`config.mk`:
```
export PLATFORM = asap7
export DESIGN_NAME = signal_monitor
export DESIGN_NICKNAME = d
export VERILOG_FILES = /design/src/rtl/signal_monitor.sv
export SDC_FILE = /design/constraint.sdc
export NUM_CORES = 1
export LEC_CHECK = 0
export BUFFER_PORTS_ARGS = -buffer_cell BUFx2_ASAP7_75t_R
export CAP_MARGIN = 0
export CORE_MARGIN = 3
export CORE_UTILIZATION = 62
export CORNER = BC
export DETAILED_ROUTE_END_ITERATION = 12
export MAX_ROUTING_LAYER = M5
export PLACE_DENSITY = 0.9
export SLEW_MARGIN = 30
export SYNTH_ARGS = -nofsm -noshare
export SYNTH_HDL_FRONTEND = slang
export SYNTH_SLANG_ARGS = --single-unit
```
`constraint.sdc`:
```
# times in ps, capacitances in fF
create_clock -name clk -period 550 [get_ports clk]
set_input_delay 27.5 -clock clk [delete_from_list [all_inputs] [get_ports clk]]
set_output_delay 27.5 -clock clk [all_outputs]
set_load 5 [all_outputs]
```
`src/rtl/signal_monitor.sv`:
```
// Output-side conflict monitor: registers the two light codes onto the lamps,
// and latches a sticky fault with flashing red until acknowledged and all-red is seen.
module signal_monitor #(
  parameter int Y2R_MIN   = 3,
  parameter int R2G_MIN   = 2,
  parameter int FLASH_DIV = 4
) (
  input  logic       clk,
  input  logic       clr,
  input  logic [1:0] highway,
  input  logic [1:0] country,
  input  logic       ack,
  output logic [1:0] lamp_hw,
  output logic [1:0] lamp_ct,
  output logic       fault,
  output logic [2:0] fault_code
);

  localparam logic [1:0] RED    = 2'd0;
  localparam logic [1:0] YELLOW = 2'd1;
  localparam logic [1:0] GREEN  = 2'd2;
  localparam logic [1:0] DARK   = 2'd3;

  localparam int         FW         = (FLASH_DIV > 1) ? $clog2(FLASH_DIV) : 1;
  localparam logic [FW-1:0] FLASH_LAST = FW'(FLASH_DIV - 1);
  localparam logic [7:0] Y2R_MIN_C  = 8'(Y2R_MIN);
  localparam logic [7:0] R2G_MIN_C  = 8'(R2G_MIN);

  typedef enum logic [1:0] {S_MON, S_FAULT, S_RECOVER} state_t;

  state_t        r_state, w_state_nxt;
  logic [1:0]    r_prev_hw, r_prev_ct;
  logic [7:0]    r_dwell_hw, r_dwell_ct, r_allred;
  logic [7:0]    w_dwell_hw_nxt, w_dwell_ct_nxt, w_allred_nxt;
  logic [1:0]    r_lamp_hw, r_lamp_ct, w_lamp_hw_nxt, w_lamp_ct_nxt;
  logic          r_fault, w_fault_nxt;
  logic [2:0]    r_code, w_code_nxt, w_chk_code;
  logic [FW-1:0] r_flash_cnt, w_flash_cnt_nxt;
  logic          r_phase, w_phase_nxt;
  logic          w_conflict, w_illegal, w_bad_seq, w_short_y, w_short_c;

  function automatic logic [7:0] sat_inc(input logic [7:0] v);
    return (v == 8'hFF) ? v : v + 8'd1;
  endfunction

  function automatic logic bad_step(input logic [1:0] p, input logic [1:0] c);
    return (p == GREEN && c == RED) || (p == YELLOW && c == GREEN) ||
           (p == RED && c == YELLOW);
  endfunction

  always_comb begin
    w_dwell_hw_nxt = (highway != r_prev_hw) ? 8'd1 : sat_inc(r_dwell_hw);
    w_dwell_ct_nxt = (country != r_prev_ct) ? 8'd1 : sat_inc(r_dwell_ct);
    w_allred_nxt   = (highway == RED && country == RED) ? sat_inc(r_allred) : 8'd0;
  end

  // Checks compare the presented codes against history of earlier cycles only.
  always_comb begin
    w_conflict = (highway != RED) && (country != RED);
    w_illegal  = (highway == DARK) || (country == DARK);
    w_bad_seq  = bad_step(r_prev_hw, highway) || bad_step(r_prev_ct, country);
    w_short_y  = (r_prev_hw == YELLOW && highway == RED && r_dwell_hw < Y2R_MIN_C) ||
                 (r_prev_ct == YELLOW && country == RED && r_dwell_ct < Y2R_MIN_C);
    w_short_c  = ((r_prev_hw == RED && highway == GREEN) ||
                  (r_prev_ct == RED && country == GREEN)) && (r_allred < R2G_MIN_C);
    w_chk_code = 3'd0;
    if (w_conflict)     w_chk_code = 3'd1;
    else if (w_illegal) w_chk_code = 3'd2;
    else if (w_bad_seq) w_chk_code = 3'd3;
    else if (w_short_y) w_chk_code = 3'd4;
    else if (w_short_c) w_chk_code = 3'd5;
  end

  always_comb begin
    w_state_nxt     = r_state;
    w_lamp_hw_nxt   = r_lamp_hw;
    w_lamp_ct_nxt   = r_lamp_ct;
    w_fault_nxt     = r_fault;
    w_code_nxt      = r_code;
    w_flash_cnt_nxt = r_flash_cnt;
    w_phase_nxt     = r_phase;
    case (r_state)
      S_MON: begin
        w_lamp_hw_nxt = highway;
        w_lamp_ct_nxt = country;
        if (w_chk_code != 3'd0) begin
          w_state_nxt     = S_FAULT;
          w_code_nxt      = w_chk_code;
          w_fault_nxt     = 1'b1;
          w_lamp_hw_nxt   = RED;
          w_lamp_ct_nxt   = RED;
          w_flash_cnt_nxt = '0;
          w_phase_nxt     = 1'b0;
        end
      end
      S_FAULT: begin
        if (ack) begin
          w_state_nxt   = S_RECOVER;
          w_lamp_hw_nxt = RED;
          w_lamp_ct_nxt = RED;
        end else if (r_flash_cnt == FLASH_LAST) begin
          w_flash_cnt_nxt = '0;
          w_phase_nxt     = ~r_phase;
          w_lamp_hw_nxt   = r_phase ? RED : DARK;
          w_lamp_ct_nxt   = r_phase ? RED : DARK;
        end else begin
          w_flash_cnt_nxt = r_flash_cnt + FW'(1);
          w_lamp_hw_nxt   = r_phase ? DARK : RED;
          w_lamp_ct_nxt   = r_phase ? DARK : RED;
        end
      end
      S_RECOVER: begin
        w_lamp_hw_nxt = RED;
        w_lamp_ct_nxt = RED;
        // Uses the count including this cycle so exit lands on the R2G_MIN-th all-red edge.
        if (w_allred_nxt >= R2G_MIN_C) begin
          w_state_nxt   = S_MON;
          w_fault_nxt   = 1'b0;
          w_code_nxt    = 3'd0;
          w_lamp_hw_nxt = highway;
          w_lamp_ct_nxt = country;
        end
      end
      default: w_state_nxt = S_MON;
    endcase
  end

  always_ff @(posedge clk) begin
    if (clr) begin
      r_state     <= S_MON;
      r_prev_hw   <= RED;
      r_prev_ct   <= RED;
      r_dwell_hw  <= 8'd0;
      r_dwell_ct  <= 8'd0;
      r_allred    <= R2G_MIN_C;
      r_lamp_hw   <= RED;
      r_lamp_ct   <= RED;
      r_fault     <= 1'b0;
      r_code      <= 3'd0;
      r_flash_cnt <= '0;
      r_phase     <= 1'b0;
    end else begin
      r_state     <= w_state_nxt;
      r_prev_hw   <= highway;
      r_prev_ct   <= country;
      r_dwell_hw  <= w_dwell_hw_nxt;
      r_dwell_ct  <= w_dwell_ct_nxt;
      r_allred    <= w_allred_nxt;
      r_lamp_hw   <= w_lamp_hw_nxt;
      r_lamp_ct   <= w_lamp_ct_nxt;
      r_fault     <= w_fault_nxt;
      r_code      <= w_code_nxt;
      r_flash_cnt <= w_flash_cnt_nxt;
      r_phase     <= w_phase_nxt;
    end
  end

  assign lamp_hw    = r_lamp_hw;
  assign lamp_ct    = r_lamp_ct;
  assign fault      = r_fault;
  assign fault_code = r_code;

endmodule

```
# Word level (Yosys, flattened, before mapping)
# Cells that the tools add are included.
[classes] bitwise_logic=1 n_reduce_logical=40 order_cmp=4 n_eq_ne=25 addsub=4 mux=39
[op_table] cell="$mux W2" count=14
[op_table] cell="$add A8 B1 Y8 const B" count=3
[op_table] cell="$eq A8 B8 Y1 const B" count=3
[op_table] cell="$lt A8 B2 Y1 const B" count=3
[op_table] cell="$mux W3" count=7
[op_table] cell="$pmux W2 S3" count=3
[op_table] cell="$eq A2 B2 Y1 const B" count=8
[op_table] cell="$mux W8" count=2
[op_table] cell="$logic_and A1 B1 Y1" count=15
[op_table] cell="$ne A2 B2 Y1 const B" count=7
[op_table] cell="$eq A2 B1 Y1 const B" count=5
[op_table] cell="$logic_not A2 Y1" count=5
[op_table] cell="$mux W1" count=9
[op_table] cell="$reduce_and A3 Y1" count=3
[op_table] cell="$ge A8 B2 Y1 const B" count=1
[op_table] cell="$logic_or A1 B1 Y1" count=8
[op_table] cell="$reduce_bool A2 Y1" count=4
[op_table] cell="$pmux W3 S2" count=1
[op_table] cell="$reduce_bool A3 Y1" count=2
[op_table] cell="$ne A2 B2 Y1" count=2
[op_table] cell="$pmux W1 S2" count=2
[op_table] cell="$pmux W2 S2" count=1
[op_table] cell="$reduce_and A4 Y1" count=1
[op_table] cell="$reduce_or A2 Y1" count=2
[op_table] cell="2 further kinds" count=2
[totals] out_inout_bits=8 regBits=41 inputBits=7 wordCells=127

# Depth between registers and ports, before layout
# Gate-level depths: netlist of run 1.
[logic_depth] word_depth=12 ltp_mapped=9

# Worst setup path before layout of run 1
# OpenSTA, ideal clock, no wires.
[synth_timing] kind="register -> register" startpoint="register r_allred[1]" endpoint="register r_fault (netlist: fault)" n_path_buf=1 stages_incl_launch_ff=9 arrival_ps=235.0 synth_period_minus_slack_ps=250.3 required_ps=534.7 path_slack_ps=299.7 cell_sequence="DFFHQNx1 > OR5x1 > BUFx6f > OR4x1 > AND3x2 > OR4x1 > OR4x1 > NAND3x1 > AO32x2"
[synth_between] elab_chain_len=10 elab_cells_between_ends=16 cone_classes="add/sub (1); order compare (2); eq/ne (3); mux (7); reduce/logical (3)"
[synth_lines] element="start: declaration" line_no="33" source="logic [7:0] r_dwell_hw, r_dwell_ct, r_allred;"
[synth_lines] element="start signal: assignment" line_no="148" source="r_allred <= w_allred_nxt;"
[synth_lines] element="parallel branches: the longest is 9 deep, another holds $add A8 B1 Y8"
[synth_lines] element="$reduce_and A3 Y1 (no source line) (*)"
[synth_lines] element="end signal: assignment" line_no="151" source="r_fault <= w_fault_nxt;"
[synth_lines] element="end: declaration" line_no="36" source="logic r_fault, w_fault_nxt;"
# Mark *: on every way between the ends.
# A chain may end at the register's enable or synchronous reset.

# Worst setup path in the final report of run 1
# Ends and elaborated chain as after synthesis.

==> results of run 1 <==
==> layout make-up <==
type,instances,area (um2)
Multi-Input combinational cell,171,18.02
Fill cell,232,13.08
Sequential cell,41,11.96
Tap cell,50,1.458
Inverter,30,1.312
Clock buffer,8,1.268
Timing Repair Buffer,14,1.021
==> routing by layer <==
metal	part of all wire	wire (um)
M2	0.41	216
M3	0.47	248
M4	0.096	50
M5	0.013	7
M6	0	0
M7	0	0
==> flip-flops by register name, summed over array words and instances (netlist names), 3 cells and up <==
register / cells
r_dwell_hw: 8
fault_code: 3
r_dwell_ct: 8
r_allred: 8
==> placed cells by master (no fill, tap or decap), drive strengths merged <==
cell type	instances
AND2	14
AND3	11
AND4	9
AND5	2
AO21	5
AO22	1
AO221	1
AO32	1
AOI21	6
AOI211	3
AOI221	4
BUF	22
DFFHQN	41
INV	30
NAND2	15
NAND3	1
NOR2	15
OA21	14
OA211	8
OA22	1
OA33	1
OAI21	5
OAI22	1
OR2	12
OR3	20
OR4	9
OR5	1
XNOR2	1
XOR2	10
==> cell families after synthesis <==
family | Yosys count | synth area share
buf+inv | 39 | 0.06588
flops | 41 | 0.3726
simple gates | 109 | 0.3112
xor+xnor | 11 | 0.05498
compound gates | 51 | 0.1954
==> where the power goes <==
group	switching [mW]	internal, mW	leakage (nW)
clock	0.0387	0.0611	1.13
combinational	0.0216	0.0174	13.9
sequential	0.00528	0.117	6.68
total	0.0656	0.196	21.7
==> stage by stage <==
stage	std cells	hold slack [ps]	worst slack [ps]	util
2_1_floorplan	251	30.46	299.7	-
5_1_grt	314	3.635	277.6	0.7282
6_report	314	6.208	283.9	0.7282
3_3_place_gp	306	42.14	290.9	0.7018
3_5_place_dp	306	42.27	286.2	0.7018
4_1_cts	314	4.996	285.1	0.7282
==> worst paths after layout <==
check,startpoint,endpoint,slack [ps]
worst max register to register,r_allred[1],fault,284
worst min register to register,lamp_ct[0],lamp_ct[0],44
worst min-delay path,highway[1],r_prev_hw[1],6
worst max-delay path,r_allred[1],fault,284
==> impl_metrics.ini, run 1 <==
[outcome]
outcome = finished clean

[logic_synthesis]
yosys.cell_count.top_type = DFFHQNx1
async_flop_share = 0
syn_nets = 258
seq_area_frac_synth = 0.3726
ys_ff_latch = 41
syn-instance-count = 251
synth.distinct_cells = 32
avgSynthCellArea_um2 = 0.1279
yosys-top-cells-area = DFFHQNx1 (37%), OR3x1 (5.5%), XOR2x2 (5.0%), OA21x2 (4.5%), INVx1 (4.1%)
synth_flop_cell = DFFHQNx1
yosysTopAreaCell = DFFHQNx1
synth_top_area_share = 0.3726
ys.warnings.count = 1
yosys-top-cells-count = DFFHQNx1 (41), INVx1 (30), OR3x1 (20)
netlist_area_um2 = 32.09

[detailed_routing]
num_vias = 2150
wl_per_cell_um = 1.666
wirelength_um = 523
ant_nets = 0
routed_via_density = 6.847
initialDrtViolationCount = 86
drc = 0
first_pass_iters = 4

[grt]
busiest_layer = M2
grt.m3_usage = 0.06964
grt_use_m4 = 0.01544
overflow = 0
grt_pass1_wl_um = 869
grt_use_m2 = 0.08140
first_global_vias = 1938
gr-usage-all-layers = 0.04684
grt_max_degree = 17

[timing]
setup_viol = 0
hold_viol_final = 0
skew_ps = 3.756
rsz0062_at_grt = no
slew_headroom = 0.7275
worstMarginPinSlew_ps = 87.21
final.min_clock_period_ps = 266.1
setup_tns_ps = 0
finalCritPeriodShare = 0.4837
max_freq_mhz = 3759
slew_viol_final = 0

[critical_path]
r2r_cells = 7
critPathArrivalTime_ps = 298
crit_required_ps = 582
critPathTopFamily = simple AND/OR/NAND/NOR gates
path_depth = 7
crit_fanout = 7
worstPathCellList = OR5x1 > OR4x1 > AND3x2 > OR4x1 > OR4x1 > NAND3x1 > AO32x2
crit_path_start_kind = register
crit_slowest_cell = DFFHQNx1
worstSetupPathType = reg -> reg
crit_buf_inv = 0
worst_setup_path_end_kind = register
critPathMostFrequentCell = OR4x1
slowest_delay_ps = 56

[die]
start_util = 0.6670
fp.dieH_um = 13.19
die_x_um = 13.19
ioPinCount = 15
die_area_um2 = 174.1
core-area_um2 = 48.11
rows = 25

[clock_network]
post_cts_resized = 0
cts_sinks = 41
ctsHoldBuffers = 0
h-tree-depth = 2
clockRootBuffer = BUFx2
path_clk_slew_ps = 29
cts.path.max_buffers = 2
cts_buffers = 5
cts_setup_buffers = 0
cts_tree = built
worstSkewPairLatency_ps = 40

[finish]
area_delta_synth_final_pct = 9.176
drive_above_1_share = 0.3258
layout.nets = 270
antenna_cells = 0
final_area_um2 = 35.04

[pwr]
p_per_area_nw_per_um2 = 7457
p_leak_nw = 21.68
ir_drop_uv = 1784
finalPower_uw = 261.3

[worst_hold_path]
min_path_cells = 2
hp-class = in -> reg

[job]
maxCapViolations = 0

[placement]
io_buffers = 14
place_area_um2 = 33.77
post-dp-hpwl_um = 397.1
place.gp.congestion = 0.5573
No activity file was read; power rests on OpenSTA's default activity.
==> inputs of run 2 (changes only) <==
--- a/config.mk
+++ b/config.mk
@@ -8,11 +8,11 @@
 export BUFFER_PORTS_ARGS = -buffer_cell BUFx2_ASAP7_75t_R
 export CAP_MARGIN = 0
 export CORE_MARGIN = 3
-export CORE_UTILIZATION = 62
+export CORE_UTILIZATION = 60
 export CORNER = BC
 export DETAILED_ROUTE_END_ITERATION = 12
 export MAX_ROUTING_LAYER = M5
-export PLACE_DENSITY = 0.9
+export PLACE_DENSITY = 0.88
 export SLEW_MARGIN = 30
 export SYNTH_ARGS = -nofsm -noshare
 export SYNTH_HDL_FRONTEND = slang
==> constraint.sdc (replaced) <==
# times in ps, capacitances in fF
create_clock -name clk -period 250 [get_ports clk]
set_input_delay 12.5 -clock clk [delete_from_list [all_inputs] [get_ports clk]]
set_output_delay 12.5 -clock clk [all_outputs]
set_load 5 [all_outputs]
==> impl_metrics.ini, run 2 (synthesis results as in run 1) <==
[critical_path]
r2r_start = r_allred[1]
crit_fanout = 4
rrSetupSlack_ps = 19
path_depth = 7
crit_required_ps = 282
r2r-end = fault
worst_setup_path_end_kind = register
crit_slowest_cell = DFFHQNx2
critPathTopFamily = simple AND/OR/NAND/NOR gates
crit_buf_inv = 0
worstSetupPathType = reg -> reg
worstPathCellList = OR5x1 > OR4x1 > AND3x2 > OR4x1 > OR4x1 > NAND3x1 > AO32x2
critPathArrivalTime_ps = 264
crit_path_start_kind = register
slowest_delay_ps = 46
r2r_cells = 7
critPathMostFrequentCell = OR4x1

[finish]
drive_above_1_share = 0.3633
final_common_cell = DFFHQNx1
multi_input_area_um2 = 18.02
finalNonFillerCells = 330
final_util = 0.7064
area_delta_synth_final_pct = 11.81
final_cell_mix = DFFHQNx1 (40), INVx1 (30), BUFx2 (26)
n_fill_cell = 272
antenna_cells = 0
regArea_um2 = 11.97
top_regs = r_allred (8), r_dwell_ct (8), r_dwell_hw (8)
layout.nets = 284

[detailed_routing]
first_pass_iters = 4
num_vias = 2177
wl_per_cell_um = 1.642
wirelength_um = 542
routed_via_density = 6.597
drc = 0
ant_nets = 0
initialDrtViolationCount = 54

[job]
maxCapViolations = 0

[pwr]
ir_drop_uv = 3177
combPwrFrac = 0.171
p_switching_uw = 141.7
pwr-share-clk = 0.319
p_per_area_nw_per_um2 = 14670
p_int_uw = 384.6
seq_power_share = 0.509
p_leak_nw = 22.65
p_sw_frac = 0.2692

[die]
rows = 26
ioPinCount = 15
core-area_um2 = 50.80
die_x_um = 13.31
fp.dieH_um = 13.31
die_area_um2 = 177.2
start_util = 0.6317

[grt]
first_global_vias = 2023
grt_pass1_wl_um = 897
overflow = 0
gr-usage-all-layers = 0.04838
grt_max_degree = 17

[timing]
slew_headroom = 0.7206
slew_viol_final = 0
setup_viol = 0
final.min_clock_period_ps = 231.2
max_freq_mhz = 4326
worstMarginPinSlew_ps = 89.42
skew_ps = 3.801
layout_setup_ws_ps = 18.82
finalCritPeriodShare = 0.9247
whs_ps = 2.553
setup_tns_ps = 0
rsz0062_at_grt = no
hold_viol_final = 0

[placement]
pre_cts_slack_ps = 18.55
post-dp-hpwl_um = 407.5
dp_cells = 316
io_buffers = 14
place.gp.congestion = 0.5926

[worst_hold_path]
min-delay-start = highway[0]
hp-class = in -> reg
holdPathEnd = r_prev_hw[0]
min_path_cells = 3

[clock_network]
cts.path.max_buffers = 2
clockRootBuffer = BUFx2
post_cts_resized = 0
worstSkewPairLatency_ps = 40
path_clk_slew_ps = 28
h-tree-depth = 2
cts_tree = built
cts_sinks = 41
cts_buffers = 5
cts_setup_buffers = 0

[outcome]
outcome = finished clean
[run 2: cell types whose count changed in the layout (fill, tap and decap cells not counted)]
| cell | change |
|---|---|
| BUFx24 | -1 |
| BUFx3 | +8 |
| BUFx2 | +7 |
| DFFHQNx2 | +1 |
| DFFHQNx1 | -1 |
[run 2: repair_timing]
item / CTS / global route
hold buffers: 6 / 0
setup endpoints to repair: 0 / 0
hold endpoints to repair: 12 / 0
[run 2: final cells by class]
| cell class | instances | area share |
|---|---|---|
| clock buffer | 8 | 0.02519 |
| inverter | 30 | 0.03657 |
| multi-input combinational | 171 | 0.5022 |
| sequential | 41 | 0.3336 |
| tap | 52 | 0.04226 |
| timing repair buffer | 28 | 0.06014 |
[run 2: tightest hold or removal path: cells and delay by family]
family	cells	cell delay, ps
and+or+nand+nor	1	16
buffers and inverters	2	27
[run 2: worst max-delay path by stage]
stage	start	to
final	r_allred[1]	fault
after global routing	r_allred[1]	fault
after CTS	r_allred[1]	fault
after detailed placement	r_allred[1]	fault
after global placement	r_allred[1]	fault
after floorplan	r_allred[1]	fault
[run 2: power groups by stage]
stage / logic (mW) / clock network [mW] / registers (mW)
after detailed placement: 0.0883 / 0 / 0.278
final: 0.0902 / 0.168 / 0.268
after CTS: 0.0905 / 0.168 / 0.268
after global routing: 0.0944 / 0.176 / 0.269
after global placement: 0.0874 / 0 / 0.278
after floorplan: 0.0761 / 0 / 0.276
[run 2: per-stage QoR]
stage	power [mW]	instance area, um2
after detailed placement	0.3661	34.54
after global placement	0.3651	34.54
final	0.5263	35.88
after global routing	0.5397	35.88
after floorplan	0.3518	32.11
after CTS	0.5269	35.88
[run 2: layer usage]
layer / GRT usage / vias up / routed length (um)
M3: 0.07249 / 83 / 262
M5: 0.007431 / 0 / 5
M2: 0.08345 / 1162 / 226
M6: - / 0 / 0
M7: - / - / 0
M4: 0.01640 / 10 / 47
M1: - / 922 / -
==> inputs of run 3 (changes only) <==
--- a/config.mk
+++ b/config.mk
@@ -5,10 +5,11 @@
 export SDC_FILE = /design/constraint.sdc
 export NUM_CORES = 1
 export LEC_CHECK = 0
+export ABC_AREA = 1
 export BUFFER_PORTS_ARGS = -buffer_cell BUFx2_ASAP7_75t_R
 export CAP_MARGIN = 0
 export CORE_MARGIN = 3
-export CORE_UTILIZATION = 60
+export CORE_UTILIZATION = 61
 export CORNER = BC
 export DETAILED_ROUTE_END_ITERATION = 12
 export MAX_ROUTING_LAYER = M5
==> impl_metrics.ini, run 3 <==
[timing]
hold_viol_final = 0
skew_ps = 3.335
final.min_clock_period_ps = 215.6
whs_ps = 2.655
setup_tns_ps = 0
setup_viol = 0
slew_headroom = 0.7955
layout_setup_ws_ps = 34.36
worstMarginPinSlew_ps = 65.43
slew_viol_final = 0
max_freq_mhz = 4637
finalCritPeriodShare = 0.8626
rsz0062_at_grt = no

[finish]
final_util = 0.6895
area_delta_synth_final_pct = 8.509
final_common_cell = NOR2x1
antenna_cells = 0
final_cell_mix = NOR2x1 (45), DFFHQNx1 (41), INVx1 (40)
final_area_um2 = 40.53
n_fill_cell = 328
regArea_um2 = 11.96
top_regs = r_allred (8), r_dwell_ct (8), r_dwell_hw (8)
finalNonFillerCells = 383
multi_input_area_um2 = 22.60
drive_above_1_share = 0.2477
layout.nets = 335

[pwr]
ir_drop_uv = 3262
pwr-share-clk = 0.255
seq_power_share = 0.527
p_per_area_nw_per_um2 = 12490
finalPower_uw = 506.3
p_switching_uw = 155.1
p_int_uw = 351.1
p_sw_frac = 0.3065
combPwrFrac = 0.218
p_leak_nw = 24.36

[critical_path]
crit_buf_inv = 0
slowest_delay_ps = 54
crit_path_start_kind = register
worstSetupPathType = reg -> reg
crit_fanout = 4
crit_slowest_cell = DFFHQNx1
critPathTopFamily = simple AND/OR/NAND/NOR gates
worst_setup_path_end_kind = register
critPathArrivalTime_ps = 242
worstPathCellList = NOR2x2 > NAND2x2 > NOR2x2 > NAND2x2 > NAND2x2 > NOR2x1 > OAI21x1 > OAI21x1 > OAI21x1 > AOI21x1
crit_required_ps = 276

[die]
die_area_um2 = 191.1
fp.dieH_um = 13.83
core-area_um2 = 58.79
start_util = 0.6354
rows = 28
die_x_um = 13.83
ioPinCount = 15

[clock_network]
h-tree-depth = 2
cts_buffers = 5
cts_sinks = 41
cts_tree = built
path_clk_slew_ps = 26
clockRootBuffer = BUFx2
worstSkewPairLatency_ps = 39
cts.path.max_buffers = 2

[placement]
post-dp-hpwl_um = 472.2
place_area_um2 = 39.57
pre_cts_slack_ps = 35.12
dp_cells = 372
io_buffers = 14
place.gp.congestion = 0.5912

[detailed_routing]
drc = 0
first_pass_iters = 4
wirelength_um = 569
num_vias = 2392
wl_per_cell_um = 1.486
routed_via_density = 6.245
initialDrtViolationCount = 21
ant_nets = 0

[grt]
grt_pass1_wl_um = 977
grt_max_degree = 20
overflow = 0
first_global_vias = 2343
gr-usage-all-layers = 0.04852

[logic_synthesis]
yosys.cell_count.top_type = NOR2x1
yosys-top-cells-count = NOR2x1 (45), DFFHQNx1 (41), INVx1 (40)
synth.distinct_cells = 31
synth_top_area_share = 0.3201
syn-instance-count = 306
syn_nets = 313
netlist_area_um2 = 37.35
yosys-top-cells-area = DFFHQNx1 (32%), NOR2x1 (11%), NAND2x1 (7.5%), AOI21x1 (6.9%), INVx1 (4.7%)
ys_ff_latch = 41
yosysTopAreaCell = DFFHQNx1
async_flop_share = 0
ys.warnings.count = 1
seq_area_frac_synth = 0.3201
avgSynthCellArea_um2 = 0.1221
synth_flop_cell = DFFHQNx1

[worst_hold_path]
hp-class = in -> reg

[job]
maxCapViolations = 0

[outcome]
outcome = finished clean
## run 3: power by group through the flow
stage | Clock (mW) | Combinational (mW) | Sequential, mW
3_5_place_dp | 0 | 0.109 | 0.277
2_1_floorplan | 0 | 0.0970 | 0.275
4_1_cts | 0.132 | 0.111 | 0.267
3_3_place_gp | 0 | 0.108 | 0.276
5_1_grt | 0.137 | 0.116 | 0.267
6_report | 0.129 | 0.110 | 0.267
## run 3: what timing repair did
item,CTS,global route
setup buffers,0,0
gates resized for setup,0,0
endpoints found under the hold margin,5,0
hold buffers,5,0
## run 3: path summary, 6_finish.rpt
kind | start | slack (ps) | cells after the start | endpoint
setup reg to reg | r_allred[1] | 34 | 10 | fault
hold / removal | country[1] | 3 | 4 | r_prev_ct[1]
setup / recovery | r_allred[1] | 34 | 10 | fault
hold reg to reg | fault_code[0] | 44 | 3 | fault_code[0]
## run 3: final cells by class
class	instances	share of cell area
Multi-Input combinational cell	211	0.5576
Sequential cell	41	0.2950
Inverter	49	0.05612
Tap cell	56	0.04029
Timing Repair Buffer	20	0.03633
Clock buffer	6	0.01475
## run 3: cell families after synthesis
| family | count (synthesis) | share of synthesized area |
|---|---|---|
| buffers and inverters | 54 | 0.07494 |
| DFF | 41 | 0.3201 |
| and+or+nand+nor | 143 | 0.3981 |
| AOI/OAI and AO/OA | 62 | 0.1811 |
| xor gates and xnor gates | 6 | 0.02576 |
## run 3: tightest hold or removal path, delay by kind of cell
kind                   cells  cell delay, ps
buffers and inverters      3              35
and+or+nand+nor            1               7
## run 3: metal layers
layer  wire length, um  track usage  part of all wire  vias up
M1                   -            -                 -     1027
M2                 226      0.07849              0.40     1276
M3                 283      0.07672              0.50       72
M4                  42      0.01347             0.074       17
M5                  16      0.01120             0.028        0
M6                   0            -                 0        0
M7                   0            -                 0        -
